## src/rtl/mem_stage_if.sv

```systemverilog
// Execute-to-memory bundle: upstream request/result fields, the data-memory port and the write-back outputs.
// addr_error exists only when MEM_STAGE_ALIGN_CHECK_EN is defined.
interface mem_stage_if #(
   parameter int ADDR_W = 32
);
   logic              in_valid;
   logic              is_mem;
   logic              is_int_wb;
   logic              load_unsigned;
   logic [1:0]        data_width;
   logic [ADDR_W-1:0] effective_address;
   logic [31:0]       value_to_be_store;
   logic [5:0]        int_wb_address;
   logic [31:0]       int_wb_value;
   logic              mem_busy;
   logic              dmem_req;
   logic              dmem_we;
   logic [ADDR_W-1:0] dmem_addr;
   logic [3:0]        dmem_be;
   logic [31:0]       dmem_wdata;
   logic              dmem_ready;
   logic [31:0]       dmem_rdata;
   logic              wb_valid;
   logic [5:0]        wb_address;
   logic [31:0]       wb_value;
   logic              mem_done;
`ifdef MEM_STAGE_ALIGN_CHECK_EN
   logic              addr_error;
`endif

   modport master (
`ifdef MEM_STAGE_ALIGN_CHECK_EN
      input  addr_error,
`endif
      output in_valid, is_mem, is_int_wb, load_unsigned, data_width,
      output effective_address, value_to_be_store, int_wb_address, int_wb_value,
      output dmem_ready, dmem_rdata,
      input  mem_busy, dmem_req, dmem_we, dmem_addr, dmem_be, dmem_wdata,
      input  wb_valid, wb_address, wb_value, mem_done
   );

   modport slave (
`ifdef MEM_STAGE_ALIGN_CHECK_EN
      output addr_error,
`endif
      input  in_valid, is_mem, is_int_wb, load_unsigned, data_width,
      input  effective_address, value_to_be_store, int_wb_address, int_wb_value,
      input  dmem_ready, dmem_rdata,
      output mem_busy, dmem_req, dmem_we, dmem_addr, dmem_be, dmem_wdata,
      output wb_valid, wb_address, wb_value, mem_done
   );
endinterface

```

## src/rtl/mem_stage.sv

```systemverilog
// Memory-access stage: pass-through in 1 cycle, loads/stores held on dmem until dmem_ready; mem_busy stalls upstream.
// MEM_STAGE_ALIGN_CHECK_EN rejects misaligned half/word accesses with an addr_error pulse instead of forcing alignment.
module mem_stage #(
   parameter int ADDR_W = 32
) (
   input  logic        clk,
   input  logic        reset,
   mem_stage_if.slave  bus
);

   typedef enum logic {IDLE, ACCESS} state_t;

   state_t            state_q, state_d;
   logic              we_q, we_d;
   logic [ADDR_W-1:0] addr_q, addr_d;
   logic [3:0]        be_q, be_d;
   logic [31:0]       wdata_q, wdata_d;
   logic [1:0]        width_q, width_d;
   logic [1:0]        off_q, off_d;
   logic              uns_q, uns_d;
   logic [5:0]        dst_q, dst_d;
   logic              wb_valid_q, wb_valid_d;
   logic [5:0]        wb_addr_q, wb_addr_d;
   logic [31:0]       wb_value_q, wb_value_d;
   logic              done_q, done_d;
   logic              err_q, err_d;

   logic [1:0]        in_off;
   logic [3:0]        in_be;
   logic [31:0]       in_wdata;
   logic              in_misaligned;
   logic [7:0]        ld_byte;
   logic [15:0]       ld_half;
   logic [31:0]       ld_value;

   assign in_off = bus.effective_address[1:0];

   // Big-endian lanes: offset 0 lives in bits [31:24]; width 11 behaves as word.
   always_comb begin
      in_be         = 4'b1111;
      in_wdata      = bus.value_to_be_store;
      in_misaligned = 1'b0;
      case (bus.data_width)
         2'b00: begin
            in_be    = 4'b1000 >> in_off;
            in_wdata = {4{bus.value_to_be_store[7:0]}};
         end
         2'b01: begin
            in_be         = in_off[1] ? 4'b0011 : 4'b1100;
            in_wdata      = {2{bus.value_to_be_store[15:0]}};
            in_misaligned = in_off[0];
         end
         default: in_misaligned = (in_off != 2'b00);
      endcase
   end

   always_comb begin
      case (off_q)
         2'd0:    ld_byte = bus.dmem_rdata[31:24];
         2'd1:    ld_byte = bus.dmem_rdata[23:16];
         2'd2:    ld_byte = bus.dmem_rdata[15:8];
         default: ld_byte = bus.dmem_rdata[7:0];
      endcase
      ld_half = off_q[1] ? bus.dmem_rdata[15:0] : bus.dmem_rdata[31:16];
      case (width_q)
         2'b00:   ld_value = uns_q ? {24'd0, ld_byte} : {{24{ld_byte[7]}}, ld_byte};
         2'b01:   ld_value = uns_q ? {16'd0, ld_half} : {{16{ld_half[15]}}, ld_half};
         default: ld_value = bus.dmem_rdata;
      endcase
   end

   always_comb begin
      state_d    = state_q;
      we_d       = we_q;
      addr_d     = addr_q;
      be_d       = be_q;
      wdata_d    = wdata_q;
      width_d    = width_q;
      off_d      = off_q;
      uns_d      = uns_q;
      dst_d      = dst_q;
      wb_valid_d = 1'b0;
      wb_addr_d  = wb_addr_q;
      wb_value_d = wb_value_q;
      done_d     = 1'b0;
      err_d      = 1'b0;
      case (state_q)
         IDLE: begin
            if (bus.in_valid) begin
               if (!bus.is_mem) begin
                  wb_valid_d = bus.is_int_wb;
                  wb_addr_d  = bus.int_wb_address;
                  wb_value_d = bus.int_wb_value;
`ifdef MEM_STAGE_ALIGN_CHECK_EN
               end else if (in_misaligned) begin
                  err_d = 1'b1;
`endif
               end else begin
                  state_d = ACCESS;
                  we_d    = !bus.is_int_wb;
                  addr_d  = {bus.effective_address[ADDR_W-1:2], 2'b00};
                  be_d    = in_be;
                  wdata_d = in_wdata;
                  width_d = bus.data_width;
                  off_d   = in_off;
                  uns_d   = bus.load_unsigned;
                  dst_d   = bus.int_wb_address;
               end
            end
         end
         ACCESS: begin
            if (bus.dmem_ready) begin
               state_d = IDLE;
               done_d  = 1'b1;
               if (!we_q) begin
                  wb_valid_d = 1'b1;
                  wb_addr_d  = dst_q;
                  wb_value_d = ld_value;
               end
            end
         end
         default: state_d = IDLE;
      endcase
   end

   always_ff @(posedge clk) begin
      if (reset) begin
         state_q    <= IDLE;
         we_q       <= 1'b0;
         addr_q     <= '0;
         be_q       <= 4'd0;
         wdata_q    <= 32'd0;
         width_q    <= 2'd0;
         off_q      <= 2'd0;
         uns_q      <= 1'b0;
         dst_q      <= 6'd0;
         wb_valid_q <= 1'b0;
         wb_addr_q  <= 6'd0;
         wb_value_q <= 32'd0;
         done_q     <= 1'b0;
         err_q      <= 1'b0;
      end else begin
         state_q    <= state_d;
         we_q       <= we_d;
         addr_q     <= addr_d;
         be_q       <= be_d;
         wdata_q    <= wdata_d;
         width_q    <= width_d;
         off_q      <= off_d;
         uns_q      <= uns_d;
         dst_q      <= dst_d;
         wb_valid_q <= wb_valid_d;
         wb_addr_q  <= wb_addr_d;
         wb_value_q <= wb_value_d;
         done_q     <= done_d;
         err_q      <= err_d;
      end
   end

   assign bus.mem_busy   = (state_q == ACCESS);
   assign bus.dmem_req   = (state_q == ACCESS);
   assign bus.dmem_we    = we_q;
   assign bus.dmem_addr  = addr_q;
   assign bus.dmem_be    = be_q;
   assign bus.dmem_wdata = wdata_q;
   assign bus.wb_valid   = wb_valid_q;
   assign bus.wb_address = wb_addr_q;
   assign bus.wb_value   = wb_value_q;
   assign bus.mem_done   = done_q;
`ifdef MEM_STAGE_ALIGN_CHECK_EN
   assign bus.addr_error = err_q;
`else
   logic unused_err;
   assign unused_err = err_q ^ in_misaligned ^ err_d;
`endif

endmodule

```

## src/flat_wrapper.sv

```systemverilog
// flat-port wrapper written by rule: the top's interface ports become plain ports
module mem_stage_flat 
#(
   parameter int ADDR_W = 32
)
  (clk, reset, bus_in_valid, bus_is_mem, bus_is_int_wb, bus_load_unsigned, bus_data_width, bus_effective_address, bus_value_to_be_store, bus_int_wb_address, bus_int_wb_value, bus_dmem_ready, bus_dmem_rdata, bus_mem_busy, bus_dmem_req, bus_dmem_we, bus_dmem_addr, bus_dmem_be, bus_dmem_wdata, bus_wb_valid, bus_wb_address, bus_wb_value, bus_mem_done);
  mem_stage_if #(.ADDR_W(ADDR_W)) bus_i ();
  input  logic clk;
  input  logic reset;
  input wire logic [$bits(bus_i.in_valid)-1:0] bus_in_valid;
  input wire logic [$bits(bus_i.is_mem)-1:0] bus_is_mem;
  input wire logic [$bits(bus_i.is_int_wb)-1:0] bus_is_int_wb;
  input wire logic [$bits(bus_i.load_unsigned)-1:0] bus_load_unsigned;
  input wire logic [$bits(bus_i.data_width)-1:0] bus_data_width;
  input wire logic [$bits(bus_i.effective_address)-1:0] bus_effective_address;
  input wire logic [$bits(bus_i.value_to_be_store)-1:0] bus_value_to_be_store;
  input wire logic [$bits(bus_i.int_wb_address)-1:0] bus_int_wb_address;
  input wire logic [$bits(bus_i.int_wb_value)-1:0] bus_int_wb_value;
  input wire logic [$bits(bus_i.dmem_ready)-1:0] bus_dmem_ready;
  input wire logic [$bits(bus_i.dmem_rdata)-1:0] bus_dmem_rdata;
  output wire logic [$bits(bus_i.mem_busy)-1:0] bus_mem_busy;
  output wire logic [$bits(bus_i.dmem_req)-1:0] bus_dmem_req;
  output wire logic [$bits(bus_i.dmem_we)-1:0] bus_dmem_we;
  output wire logic [$bits(bus_i.dmem_addr)-1:0] bus_dmem_addr;
  output wire logic [$bits(bus_i.dmem_be)-1:0] bus_dmem_be;
  output wire logic [$bits(bus_i.dmem_wdata)-1:0] bus_dmem_wdata;
  output wire logic [$bits(bus_i.wb_valid)-1:0] bus_wb_valid;
  output wire logic [$bits(bus_i.wb_address)-1:0] bus_wb_address;
  output wire logic [$bits(bus_i.wb_value)-1:0] bus_wb_value;
  output wire logic [$bits(bus_i.mem_done)-1:0] bus_mem_done;
  assign bus_i.in_valid = bus_in_valid;
  assign bus_i.is_mem = bus_is_mem;
  assign bus_i.is_int_wb = bus_is_int_wb;
  assign bus_i.load_unsigned = bus_load_unsigned;
  assign bus_i.data_width = bus_data_width;
  assign bus_i.effective_address = bus_effective_address;
  assign bus_i.value_to_be_store = bus_value_to_be_store;
  assign bus_i.int_wb_address = bus_int_wb_address;
  assign bus_i.int_wb_value = bus_int_wb_value;
  assign bus_i.dmem_ready = bus_dmem_ready;
  assign bus_i.dmem_rdata = bus_dmem_rdata;
  assign bus_mem_busy = bus_i.mem_busy;
  assign bus_dmem_req = bus_i.dmem_req;
  assign bus_dmem_we = bus_i.dmem_we;
  assign bus_dmem_addr = bus_i.dmem_addr;
  assign bus_dmem_be = bus_i.dmem_be;
  assign bus_dmem_wdata = bus_i.dmem_wdata;
  assign bus_wb_valid = bus_i.wb_valid;
  assign bus_wb_address = bus_i.wb_address;
  assign bus_wb_value = bus_i.wb_value;
  assign bus_mem_done = bus_i.mem_done;
  mem_stage #(.ADDR_W(ADDR_W)) u_core (.clk(clk), .reset(reset), .bus(bus_i));
endmodule
```

## config.mk

```make
export PLATFORM = ihp-sg13g2
export DESIGN_NAME = mem_stage_flat
export DESIGN_NICKNAME = d
export VERILOG_FILES = /design/src/rtl/mem_stage_if.sv /design/src/rtl/mem_stage.sv /design/src/flat_wrapper.sv
export SDC_FILE = /design/constraint.sdc
export NUM_CORES = 1
export LEC_CHECK = 0
export BUFFER_PORTS_ARGS = -buffer_cell sg13g2_buf_2
export CAP_MARGIN = 15
export CORE_MARGIN = 35
export CORE_UTILIZATION = 53
export CTS_BUF_LIST = sg13g2_buf_16
export DETAILED_ROUTE_END_ITERATION = 8
export GPL_ROUTABILITY_DRIVEN = 0
export PLACE_DENSITY = 0.86
export REMOVE_ABC_BUFFERS = 1
export SYNTH_ARGS = -nofsm -noshare
export SYNTH_HDL_FRONTEND = slang
export SYNTH_SLANG_ARGS = --single-unit
```

## constraint.sdc

```tcl
create_clock -name clk -period 1.64 [get_ports clk]
set_clock_uncertainty 0.15 [all_clocks]
set_input_delay 0.164 -clock clk [delete_from_list [all_inputs] [get_ports clk]]
set_output_delay 0.164 -clock clk [all_outputs]
set_load 0.01 [all_outputs]
```

# == Word-level counts from Yosys, hierarchy flattened ==
# Index checks and enable logic that the tools add are counted.
# totals
regBits,119
word_cells,58
inputBits,143
output_inout_bits,111
# classes
n_shift,1
n_eq_ne,8
reduce_logical,7
mux,28
bitwise_logic,1
# ops
op,count
32-bit 2-to-1 mux,6
32-bit case mux with 2 select lines,3
6-bit 2-to-1 mux,4
8-bit case mux with 3 select lines,1
16-bit 2-to-1 mux,1
6-bit case mux with 2 select lines,1
1-bit 2-to-1 mux,8
"2-bit != test, second input constant",4
4-bit case mux with 2 select lines,1
"2-bit by 1-bit == test with 1-bit output, second input constant",3
2-bit logical NOT,3
4-bit 2-to-1 mux,1
1-bit case mux with 2 select lines,2
4-bit AND reduction,1
"4-bit by 2-bit right shift with 4-bit output, first input constant",1
3-bit AND reduction,1
"2-bit == test, second input constant",1
2-bit OR reduction,1
1-bit logical NOT,1
1-bit inverter,1

# == Logic depth before layout (Yosys ltp) ==
# Gate-level depths: netlist of the first run.
# depth
depth_word,7
depth_mapped,7
mapped_depth_nobuf,4

# == Least setup slack after synthesis of the first run ==
# OpenSTA, ideal clock, no wires.
# synth_path
path_kind,flip-flop to flip-flop
startpoint,reg u_core.off_q[1]
endpoint,reg u_core.wb_value_q[16] (netlist: u_core.bus.wb_value[16])
period_less_slack_ns,1.160
path_stages_with_launch,8
required_ns,1.366
setup_time_ns,0.124
path_buffers,3
setup_slack_ns,0.480
arrival_time_ns,0.886
cell_sequence,dfrbpq_1 -> buf_8 -> mux2_2 -> and3_1 -> buf_8 -> buf_16 -> nor4_2 -> o21ai_1
# synth_between
elab_chain_len,7
word_cells_on_any_way,11
classes_between,eq/ne: 2; mux: 8; reduce/logical: 1
# synth_rtl
item,line,source
"start, declared",mem_stage.sv:19,"logic [1:0] off_q, off_d;"
"start signal, assigned",mem_stage.sv:134,off_q <= 2'd0;
"start signal, assigned",mem_stage.sv:149,off_q <= off_d;
"2-bit == test, or another cell as far along",mem_stage.sv:58,case (off_q)
8-bit case mux with 3 select lines,mem_stage.sv:58,
32-bit 2-to-1 mux,mem_stage.sv:66,"2'b00: ld_value = uns_q ? {24'd0, ld_byte} : {{24{ld_byte[7]}}, ld_byte};"
32-bit case mux with 2 select lines (*),mem_stage.sv:65,case (width_q)
32-bit 2-to-1 mux (*),mem_stage.sv:115,if (!we_q) begin
32-bit 2-to-1 mux (*),mem_stage.sv:112,if (bus.dmem_ready) begin
32-bit case mux with 2 select lines (*),mem_stage.sv:87,case (state_q)
"end signal, assigned",mem_stage.sv:154,wb_value_q <= wb_value_d;
"end, declared",mem_stage.sv:24,"logic [31:0] wb_value_q, wb_value_d;"
# Every way passes the cells marked *; elsewhere a longest branch is shown, timed or not. The select of a mux whose other input is x is not followed.
# A chain may end at the register's enable or synchronous reset.

# == Worst setup path after layout of the first run ==
# layout_path
startpoint,in reset
endpoint,reg u_core.wb_valid_q (netlist: u_core.bus.wb_valid)
# layout_rtl
item,line,source
"start, declared",flat_wrapper.sv:9,input logic reset;
"end signal, assigned",mem_stage.sv:152,wb_valid_q <= wb_valid_d;
"end, declared",mem_stage.sv:22,"logic wb_valid_q, wb_valid_d;"
# No word-level cell between the ends.

==> summary.md, run 1 <==
| Metric | Value |
|---|---|
| Post-synth top cells | `nand2_1, dfrbpq_1, a21oi_1` |
| I/O pin total | `about 250` |
| Setup Crit Path Kind | `input pin to flop` |
| Largest cells by area after synthesis | `dfrbpq_1, nand2_1, mux2_1` |
| Clock buffer depth | `3` |
| Top-area cell type share of the netlist area | `46.4%` |
| Total core area | `between 20000 and 25000 um^2` |
| Final-report setup violation count | `0` |
| RSZ-0062 raised after global routing | `false` |
| Worst hold path class | `input pin to flop` |
| H-tree depth | `5` |
| Final min period | `1610 ps` |
| Worst relative slew slack | `84.2%` |
| Hold depth | `5` |
| Tot GR Track Use | `between 10% and 20%` |
| Clock Latency Late Sink | `around 290 ps` |
| Synth Instances | `a little under 800` |
| Wire length on Metal2 | `roughly 23000 um` |
| Avg Cell Area, Syn | `roughly 16 um^2` |
| WP data arrival | `1630 ps` |
| Max-fanout violation count | `1` |
| Main flop type after synthesis | `dfrbpq_1` |
| Vias per cell | `~6.6` |
| Netlist Area Pre-Place | `12600 um^2` |
| Initial drt markers | `~1100` |
| Failing checks | `fanout limit` |
| First-pass GRT wire length | `between 60000 and 70000 um` |
| Count leader, synth | `nand2_1` |
| GR Overflow Total | `0` |
| Reg2Reg Depth | `6` |
| Die W | `224 um` |
| Synth cell types | `33` |
| Clock transition at path regs | `roughly 20 ps` |
| Via count | `~8700` |
| CP peak stage delay | `approximately 400 ps` |
| Nets | `between 1000 and 1500` |
| Final hold violation count | `0` |
| Die area | `50100 um^2` |
| Layout area overhead | `52.5%` |
| Drt drc | `0` |
| Initial antenna violation count | `0` |
| DRT antenna net count | `0` |
| Largest net degree at the start of global routing | `17` |
| Worst IR Drop VDD | `0.0118 V` |
| Wire per inst | `about 39 um` |
| Vias in the first global route | `slightly above 8000` |
| TritonRoute pass-1 iters | `5` |
| Max cap viols | `0` |
| Detailed Route WL | `slightly above 50000 um` |
| Outcome | `finished, violations left` |
| Row Count | `39` |
| Crit path launch type | `input pin` |
| Metal4 wire length | `roughly 7300 um` |
| Seq/Total Area, Yosys | `46.4%` |
| Share of cells above drive strength 1 | `about a quarter` |
| Worst hold slack | `19.3 ps` |
| Num CTS Buffers | `49` |
| Critical-path cell list | `dlygate4sd3_1, buf_2, buf_1, buf_1, buf_2, a21oi_1, dlygate4sd3_1` |
| Starting Density | `a little under three fifths` |
| Fmax | `a little over 600 MHz` |
| Synth warn | `1` |
| CTS tree | `done` |
| Clock sink count | `around 120` |
| Leakage | `426 nW` |
| Ant diodes | `0` |
| Final slew viol count | `0` |
| DR WL Metal3 | `20500 um` |
| Slew @ Worst Pin | `slightly below 400 ps` |
| Root buffer cell | `buf_16` |
| Worst EP required | `between 1500 and 2000 ps` |
| Final period utilization | `a little over nine tenths` |
| Buffers added on ports | `251` |
| Area leader, netlist | `dfrbpq_1` |
| Hpwl dp | `about 31000 um` |
| Layout filler cell count | `a little under 700` |
| CP Max Fanout | `6` |
| Slowest cell on crit path | `dlygate4sd3_1` |
| Synthesis-stage register bit count | `119` |
| Post-Route Setup TNS | `0 ps` |
| Die height | `224 um` |
| Pwr per Cell Area | `586 nW/um^2` |
| Setup crit end kind | `flop` |
| Tapcell Cnt | `0` |
-- routing by layer --
metal   global-route usage, %  vias up  part of all wire (%)
Metal5                      0        -                  0.17
Metal4                   2.31       21                    14
Metal3                   17.6      827                    40
Metal2                   30.9     4157                    45
Metal1                      -     3729                     -
-- cell families (layout without fill, tap and decap cells) --
kind of cell / Yosys count / count (layout) / share of synthesized area (%)
simple gates: 356 / 356 / 25.4
flops: 119 / 119 / 46.4
compound gates: 154 / 154 / 12.6
other cells: 2 / 121 / 0.116
buf+inv: 109 / 524 / 8.22
mux: 50 / 50 / 7.24
-- what timing repair did --
action                                  CTS  global route
resized for setup                         0             4
setup buffers                             0             4
hold endpoints to repair                 68             0
endpoints found under the setup margin    0            11
hold buffers                             70             0
-- layout make-up --
| cell class | count | area (um^2) | area share [%] |
|---|---|---|---|
| repair buffers | 434 | 4310 | 22.5 |
| multi-input cells | 560 | 5680 | 29.7 |
| tie cells | 121 | 878 | 4.58 |
| flip-flops and latches | 119 | 5830 | 30.4 |
| clock buffers | 49 | 2220 | 11.6 |
| inverters | 32 | 176 | 0.919 |
| clock inverters | 9 | 49.0 | 0.256 |
-- where the power goes --
| group | total (W) | internal [W] | switching [W] |
|---|---|---|---|
| sequential | 0.00423 | 0.00415 | 0.0000768 |
| clock | 0.00589 | 0.00434 | 0.00155 |
| combinational | 0.00111 | 0.000497 | 0.000616 |
-- state kept, by name, indices dropped and copies added, names as in the netlist, 2 cells and up --
name and count:
u_core.width_q 2, u_core.bus.wb_address 6, u_core.dst_q 6, u_core.off_q 2, u_core.bus.wb_value 32, u_core.bus.dmem_addr 30, u_core.bus.dmem_wdata 32, u_core.bus.dmem_be 4
-- final timing paths --
check                                                 to  slack [ps]                    from
worst max-delay path                 u_core.bus.wb_valid          30                   reset
worst min-delay path             u_core.bus.wb_value[18]          20    bus_int_wb_value[18]
worst max register to register  u_core.bus.dmem_addr[11]          50     u_core.bus.dmem_req
worst min register to register    u_core.bus.wb_value[8]         140  u_core.bus.wb_value[8]
-- layout by cell type (no fill, tap or decap), types with 2 or more instances in the layout --
master,count
a21o_1,5
a21oi_1,71
a221oi_1,21
a22oi_1,24
and2_1,35
and3_1,18
buf_1,96
buf_16,49
buf_2,263
buf_4,3
buf_8,2
dfrbpq_1,118
dlygate4sd3_1,69
inv_1,40
mux2_1,49
nand2_1,141
nand2b_1,4
nand3_1,2
nand3b_1,34
nor2_1,64
nor2b_1,2
nor3_1,23
nor4_1,8
nor4_2,10
o21ai_1,32
or2_1,12
tiehi,119
tielo,2
-- per-stage QoR --
step | power, W | setup WS (ps) | std cells | util, % | instance area (um^2)
2_1_floorplan | 0.00464 | -1060 | 832 | - | 12600
3_3_place_gp | 0.00509 | 258 | 1192 | 69.3 | 15700
3_5_place_dp | 0.00512 | 129 | 1192 | 69.3 | 15700
4_1_cts | 0.0110 | 95.1 | 1320 | 84.4 | 19100
5_1_grt | 0.0114 | 5.19 | 1324 | 84.6 | 19200
6_report | 0.0112 | 26.6 | 1324 | 84.6 | 19200
-- critical path, delay by kind of cell --
kind | cells | cell delay (ps)
buf+inv | 6 | 1400
compound gates | 1 | 70
(Power assumes the default switching activity.)
==> run 2: changes to the inputs <==
CORE_UTILIZATION = 57   (was 53)
PLACE_DENSITY = 0.92   (was 0.86)
clock period = 1.9 ns   (was 1.64 ns; I/O delays follow)
==> run 2 against run 1 <==
  * The run still ends with fanout limit unresolved
  * Critical path depth decreased by 1
  * Critical endpoint is now u_core.bus.dmem_wdata[8]
  * Wire length up 2.5%
  * Highest routed layer unchanged
  * Non-clock buffer count fell by 32
  * Sequential cell count is the same
  * Sequential power down 14%
  * Die area fell by 4.9%
  * Clock-buffer cell count unchanged
  * Register-to-register slack gained 40 ps
==> summary.md, run 2 (synthesized netlist as in run 1, its figures left out) <==
| Metric | Value |
|---|---|
| Final slew viol count | `0 (unchanged)` |
| Worst IR Drop VDD | `0.0211 V (+79%)` |
| Cell Int Power | `0.00772 W (-14%)` |
| GR Overflow Total | `0 (unchanged)` |
| Slew @ Worst Pin | `639 ps (+243 ps)` |
| Die height | `218 um (-2.5%)` |
| RSZ-0062 raised after global routing | `false` |
| TritonRoute pass-1 iters | `5 (unchanged)` |
| I/O pin total | `254 (unchanged)` |
| Root buffer cell | `buf_16` |
| Row Count | `38 (-2.6%)` |
| Commonest non-fill, non-tap cell in the layout | `buf_2` |
| Post-CTS setup buffers | `0 (unchanged)` |
| Multi-input gate area | `5680 um^2 (unchanged)` |
| Outcome | `finished, violations left` |
| Setup Crit Path Kind | `flop to flop` |
| Max cap viols | `0 (unchanged)` |
| Worst EP required | `1880 ps (+220 ps)` |
| Crit path launch type | `flop` |
| Initial antenna violation count | `0 (unchanged)` |
| Min setup slack post-route | `93.1 ps (+66.4 ps)` |
| Clk pwr share | `52.6% (about the same)` |
| Failing checks | `fanout limit` |
| Sw Ratio | `20.0% (+0.036 points)` |
| Final hold violation count | `0 (unchanged)` |
| H-tree depth | `5 (unchanged)` |
| Starting Density | `59.0% (+3.5 points)` |
| Initial drt markers | `1335 (+26%)` |
| Num CTS Buffers | `49 (unchanged)` |
| Die W | `218 um (-2.5%)` |
| Worst hold slack | `33.0 ps (+13.7 ps)` |
| Vias per cell | `7.04 (+6.7%)` |
| Pwr per Cell Area | `517 nW/um^2 (-12%)` |
| Wire per inst | `40.6 um (+5.0%)` |
| Nets | `1428 (-2.2%)` |
| CP Max Fanout | `8 (+2)` |
| Setup crit end kind | `flop` |
| Clock sink count | `119 (unchanged)` |
| Final min period | `~1800 ps` |
| WP data arrival | `1790 ps (+160 ps)` |
| Detailed Route WL | `52400 um (+2.5%)` |
| Share of cells above drive strength 1 | `25.2% (+0.081 points)` |
| Clock transition at path regs | `20 ps (about the same)` |
| Final period utilization | `95.1%` |
| Tapcell Cnt | `0 (unchanged)` |
| Resize count post-CTS | `0 (unchanged)` |
| Ant diodes | `0 (unchanged)` |
| Drt drc | `0 (unchanged)` |
| First-pass GRT wire length | `73400 um (+6.8%)` |
| Sw power | `0.00193 W (-14%)` |
| DRT antenna net count | `0 (unchanged)` |
| Final-report setup violation count | `0 (unchanged)` |
| Buffers added on ports | `251 (unchanged)` |
| Fmax | `between 500 and 600 MHz` |
| Leakage | `382 nW (-10%)` |
| Clock Latency Late Sink | `290 ps (about the same)` |
| Sequential power share | `37.8% (+0.2 points)` |
| Worst relative slew slack | `74.5% (-9.7 points)` |
| Worst hold path class | `input pin to flop` |
| Post-Route Setup TNS | `0 ps (unchanged)` |
| Total core area | `21300 um^2 (-5.9%)` |
| Layout area overhead | `48.8%` |
| Tot GR Track Use | `14.0% (+1.7 points)` |
| Layout filler cell count | `508 (-25%)` |
| Clock buffer depth | `3 (unchanged)` |
| Comb pwr share | `9.6% (-0.3 points)` |
| Hpwl dp | `30400 um (-1.5%)` |
| Die area | `47700 um^2 (-4.9%)` |
| Placement Setup Slack | `282 ps (+152 ps)` |
| Via count | `9096 (+4.1%)` |
| Largest net degree at the start of global routing | `17 (unchanged)` |
| Max-fanout violation count | `1 (unchanged)` |
| CTS tree | `done` |
| Commonest non-fill, non-tap cells in the layout | `buf_2, nand2_1, dfrbpq_1, tiehi, buf_1` |
| Vias in the first global route | `8551 (+4.0%)` |
| Register Area | `5830 um^2 (about the same)` |
==> run 2: cell count changes in the layout (fill, tap and decap cells not counted), sizes merged <==
cell / before / now
dlygate4sd3: 69 / 49
buf: 413 / 402
dlygate4sd2: 1 / 0
==> run 2: worst paths after layout <==
kind	end	startpoint	depth (start not counted)	slack, ps
setup / recovery	u_core.bus.dmem_wdata[8]	u_core.bus.dmem_req	6	90
hold / removal	u_core.bus.wb_value[8]	bus_int_wb_value[8]	4	30
setup reg to reg	u_core.bus.dmem_wdata[8]	u_core.bus.dmem_req	6	90
hold reg to reg	u_core.bus.wb_value[9]	u_core.bus.wb_value[9]	2	130
==> run 2: repair_timing <==
action | CTS | global route
endpoints found under the hold margin | 50 | 0
hold buffers | 49 | 0
setup endpoints to repair | 0 | 0
==> run 2: power groups by stage <==
stage          Clock [W]  Sequential, W  Combinational, W
2_1_floorplan          0        0.00368          0.000328
3_3_place_gp           0        0.00365          0.000733
3_5_place_dp           0        0.00365          0.000752
4_1_cts          0.00500        0.00364          0.000855
5_1_grt          0.00518        0.00366          0.000979
6_report         0.00508        0.00365          0.000928
==> run 2: through the flow <==
step	util [%]	cell area (um^2)	std cells	power, W
detailed placement	73.3	15600	1185	0.00441
floorplan	-	12600	832	0.00401
finish	87.7	18700	1292	0.00966
global placement	73.3	15600	1185	0.00438
global route	87.7	18700	1292	0.00982
CTS	87.7	18700	1292	0.00949
==> run 2: routing by layer <==
metal	wire length [um]	part of all wire, %	GRT usage [%]
Metal3	20900	40	19.7
Metal4	9510	18	4.79
Metal5	245	0.47	0
Metal2	21800	42	33.3
==> run 2: cell type report <==
cell class	count	share of cell area, %
sequential	119	31.2
multi-input combinational	560	30.4
timing repair buffer	402	20.6
clock buffer	49	11.9
tie	121	4.70
inverter	32	0.942
clock inverter	9	0.262
==> run 2: worst max-delay path, stage by stage, from the launching register on <==
cell	delay [ps]
dfrbpq_1	250
nand2b_1	180
nor2_1	420
buf_2	250
buf_2	160
nor2_1	70
nor3_1	160
==> run 3: changes to the inputs <==
SETUP_SLACK_MARGIN = 0.5   (was unset)
==> run 3 against run 2 <==
  * The flow still finishes with violations (fanout limit)
  * Register-to-register slack improved by 270 ps
  * Power increased by 1.6%
  * Combinational power increased by 11%
  * Clock power increased by 0.8%
  * Critical path depth rose by 1
  * Highest routed layer unchanged
  * Sequential share of layout area fell by 0.64 points
==> summary.md, run 3 (synthesized netlist as in run 1, its figures left out) <==
| Metric | Value |
|---|---|
| Worst EP required | `1870 ps (about the same)` |
| Vias in the first global route | `8618 (+0.78%)` |
| GR Overflow Total | `0 (unchanged)` |
| Root buffer cell | `buf_16` |
| Final period utilization | `80.8% (-14 points)` |
| First-pass GRT wire length | `74300 um (+1.3%)` |
| Outcome | `finished, violations left` |
| Final slew viol count | `0 (unchanged)` |
| Finished Layout Cells | `1311 (+1.5%)` |
| Layout area overhead | `52.1%` |
| Largest net degree at the start of global routing | `17 (unchanged)` |
| Die height | `218 um (unchanged)` |
| Final min period | `1540 ps (-271 ps)` |
| Max cap viols | `0 (unchanged)` |
| Hpwl dp | `30400 um (unchanged)` |
| Worst relative slew slack | `74.2% (-0.26 points)` |
| Share of cells above drive strength 1 | `28.9% (+3.7 points)` |
| Num CTS Buffers | `49 (unchanged)` |
| Leakage | `366 nW (-4.2%)` |
| Initial drt markers | `1479 (+11%)` |
| Tot GR Track Use | `14.2% (+0.21 points)` |
| Final-report setup violation count | `0 (unchanged)` |
| Clock transition at path regs | `20 ps (about the same)` |
| I/O pin total | `254 (unchanged)` |
| Slew @ Worst Pin | `646 ps (+6.53 ps)` |
| Initial antenna violation count | `0 (unchanged)` |
| Detailed Route WL | `61700 um (+18%)` |
| Pwr per Cell Area | `514 nW/um^2 (-0.55%)` |
| Worst IR Drop VDD | `0.0139 V (-34%)` |
| Clock buffer depth | `3 (unchanged)` |
| Fmax | `651 MHz (+18%)` |
| Ant diodes | `0 (unchanged)` |
| WP data arrival | `1510 ps (-280 ps)` |
| Commonest non-fill, non-tap cells in the layout | `buf_2, nand2_1, tiehi` |
| DRT antenna net count | `0 (unchanged)` |
| Cells after DPL | `1185 (unchanged)` |
| Critical-path cell list | `buf_8, nand3b_1, o21ai_1, buf_2, buf_2, nand3b_1, o21ai_1` |
| Worst hold path class | `input pin to flop` |
| Setup Crit Path Kind | `flop to flop` |
| CTS tree | `done` |
| Wire per inst | `47.0 um (+16%)` |
| Die area | `47700 um^2 (unchanged)` |
| Worst hold slack | `34.1 ps (+1.11 ps)` |
| Total core area | `21300 um^2 (unchanged)` |
| Clock Latency Late Sink | `300 ps (about the same)` |
| Die W | `218 um (unchanged)` |
| Crit path launch type | `flop` |
| Via count | `9855 (+8.3%)` |
| RSZ-0062 raised after global routing | `false` |
| Setup crit end kind | `flop` |
| Final hold violation count | `0 (unchanged)` |
| CP Max Fanout | `8 (unchanged)` |
| Max-fanout violation count | `1 (unchanged)` |
| TritonRoute pass-1 iters | `5 (unchanged)` |
| Tapcell Cnt | `0 (unchanged)` |
| Slowest cell on crit path | `dfrbpq_2` |
| Row Count | `38 (unchanged)` |
| H-tree depth | `5 (unchanged)` |
| Failing checks | `fanout limit` |
| Commonest non-fill, non-tap cell in the layout | `buf_2` |
| Area after DPL | `15600 um^2 (unchanged)` |
| Buffers added on ports | `251 (unchanged)` |
| Vias per cell | `7.52 (+6.8%)` |
| Final Instance Area | `19100 um^2 (+2.2%)` |
| Drt drc | `0 (unchanged)` |
| CP peak stage delay | `250 ps (-170 ps)` |
| Clock sink count | `119 (unchanged)` |
| Nets | `1447 (+1.3%)` |
| Starting Density | `59.0% (unchanged)` |
## run 3: cell count changes in the layout (fill, tap and decap cells not counted), sizes merged
cell / change
buf: +19
## run 3: worst paths after layout
check / slack, ps / endpoint / cells past startpoint / start
max: 360 / u_core.bus.wb_value[23] / 7 / u_core.bus.dmem_req
min: 30 / u_core.bus.wb_value[14] / 4 / bus_int_wb_value[14]
max reg2reg: 360 / u_core.bus.wb_value[23] / 7 / u_core.bus.dmem_req
min reg2reg: 140 / u_core.bus.wb_value[17] / 2 / u_core.bus.wb_value[17]
## run 3: critical path, delay by kind of cell, from the launching register on
family	cells	cell delay [ps]
buffers and inverters	3	390
and+or+nand+nor	2	300
DFF	1	250
AOI/OAI and AO/OA	2	280
## run 3: per-stage QoR
stage / setup TNS (ps) / setup slack (ps) / total power, W / utilization (%)
final: 0 / 364 / 0.00981 / 89.6
after global routing: 0 / 308 / 0.00994 / 89.6
after CTS: 0 / 504 / 0.00951 / 88.3
after detailed placement: 0 / 282 / 0.00441 / 73.3
after global placement: 0 / 390 / 0.00438 / 73.3
after floorplan: -53320 / -804 / 0.00401 / -
## run 3: timing repair
| item | CTS | global route |
|---|---|---|
| hold buffers | 49 | 0 |
| resized for setup | 18 | 42 |
| setup buffers | 7 | 12 |
| pin swaps | 2 | 8 |
| cloned | 0 | 0 |
| endpoints found under the hold margin | 50 | 0 |
| setup endpoints to repair | 110 | 89 |
## run 3: cell type report
cell class | instances | area [um^2]
clock buffer | 49 | 2220
sequential | 119 | 5840
inverter | 32 | 176
clock inverter | 9 | 49.0
multi-input combinational | 560 | 5770
fill | 477 | 2210
timing repair buffer | 421 | 4160
tie | 121 | 878
## run 3: routing by layer
layer | wire, um | share of wire [%] | GRT usage, % | vias up
Metal5 | 309 | 0.50 | 0.188 | -
Metal4 | 13500 | 22 | 4.85 | 73
Metal3 | 23400 | 38 | 19.5 | 1370
Metal2 | 24400 | 40 | 34.3 | 4707
Metal1 | - | - | - | 3705
## run 3: power by group
group          internal, W  switching (W)  total [W]
logic             0.000428       0.000605    0.00103
registers          0.00358      0.0000784    0.00366
clock network      0.00375        0.00137    0.00512
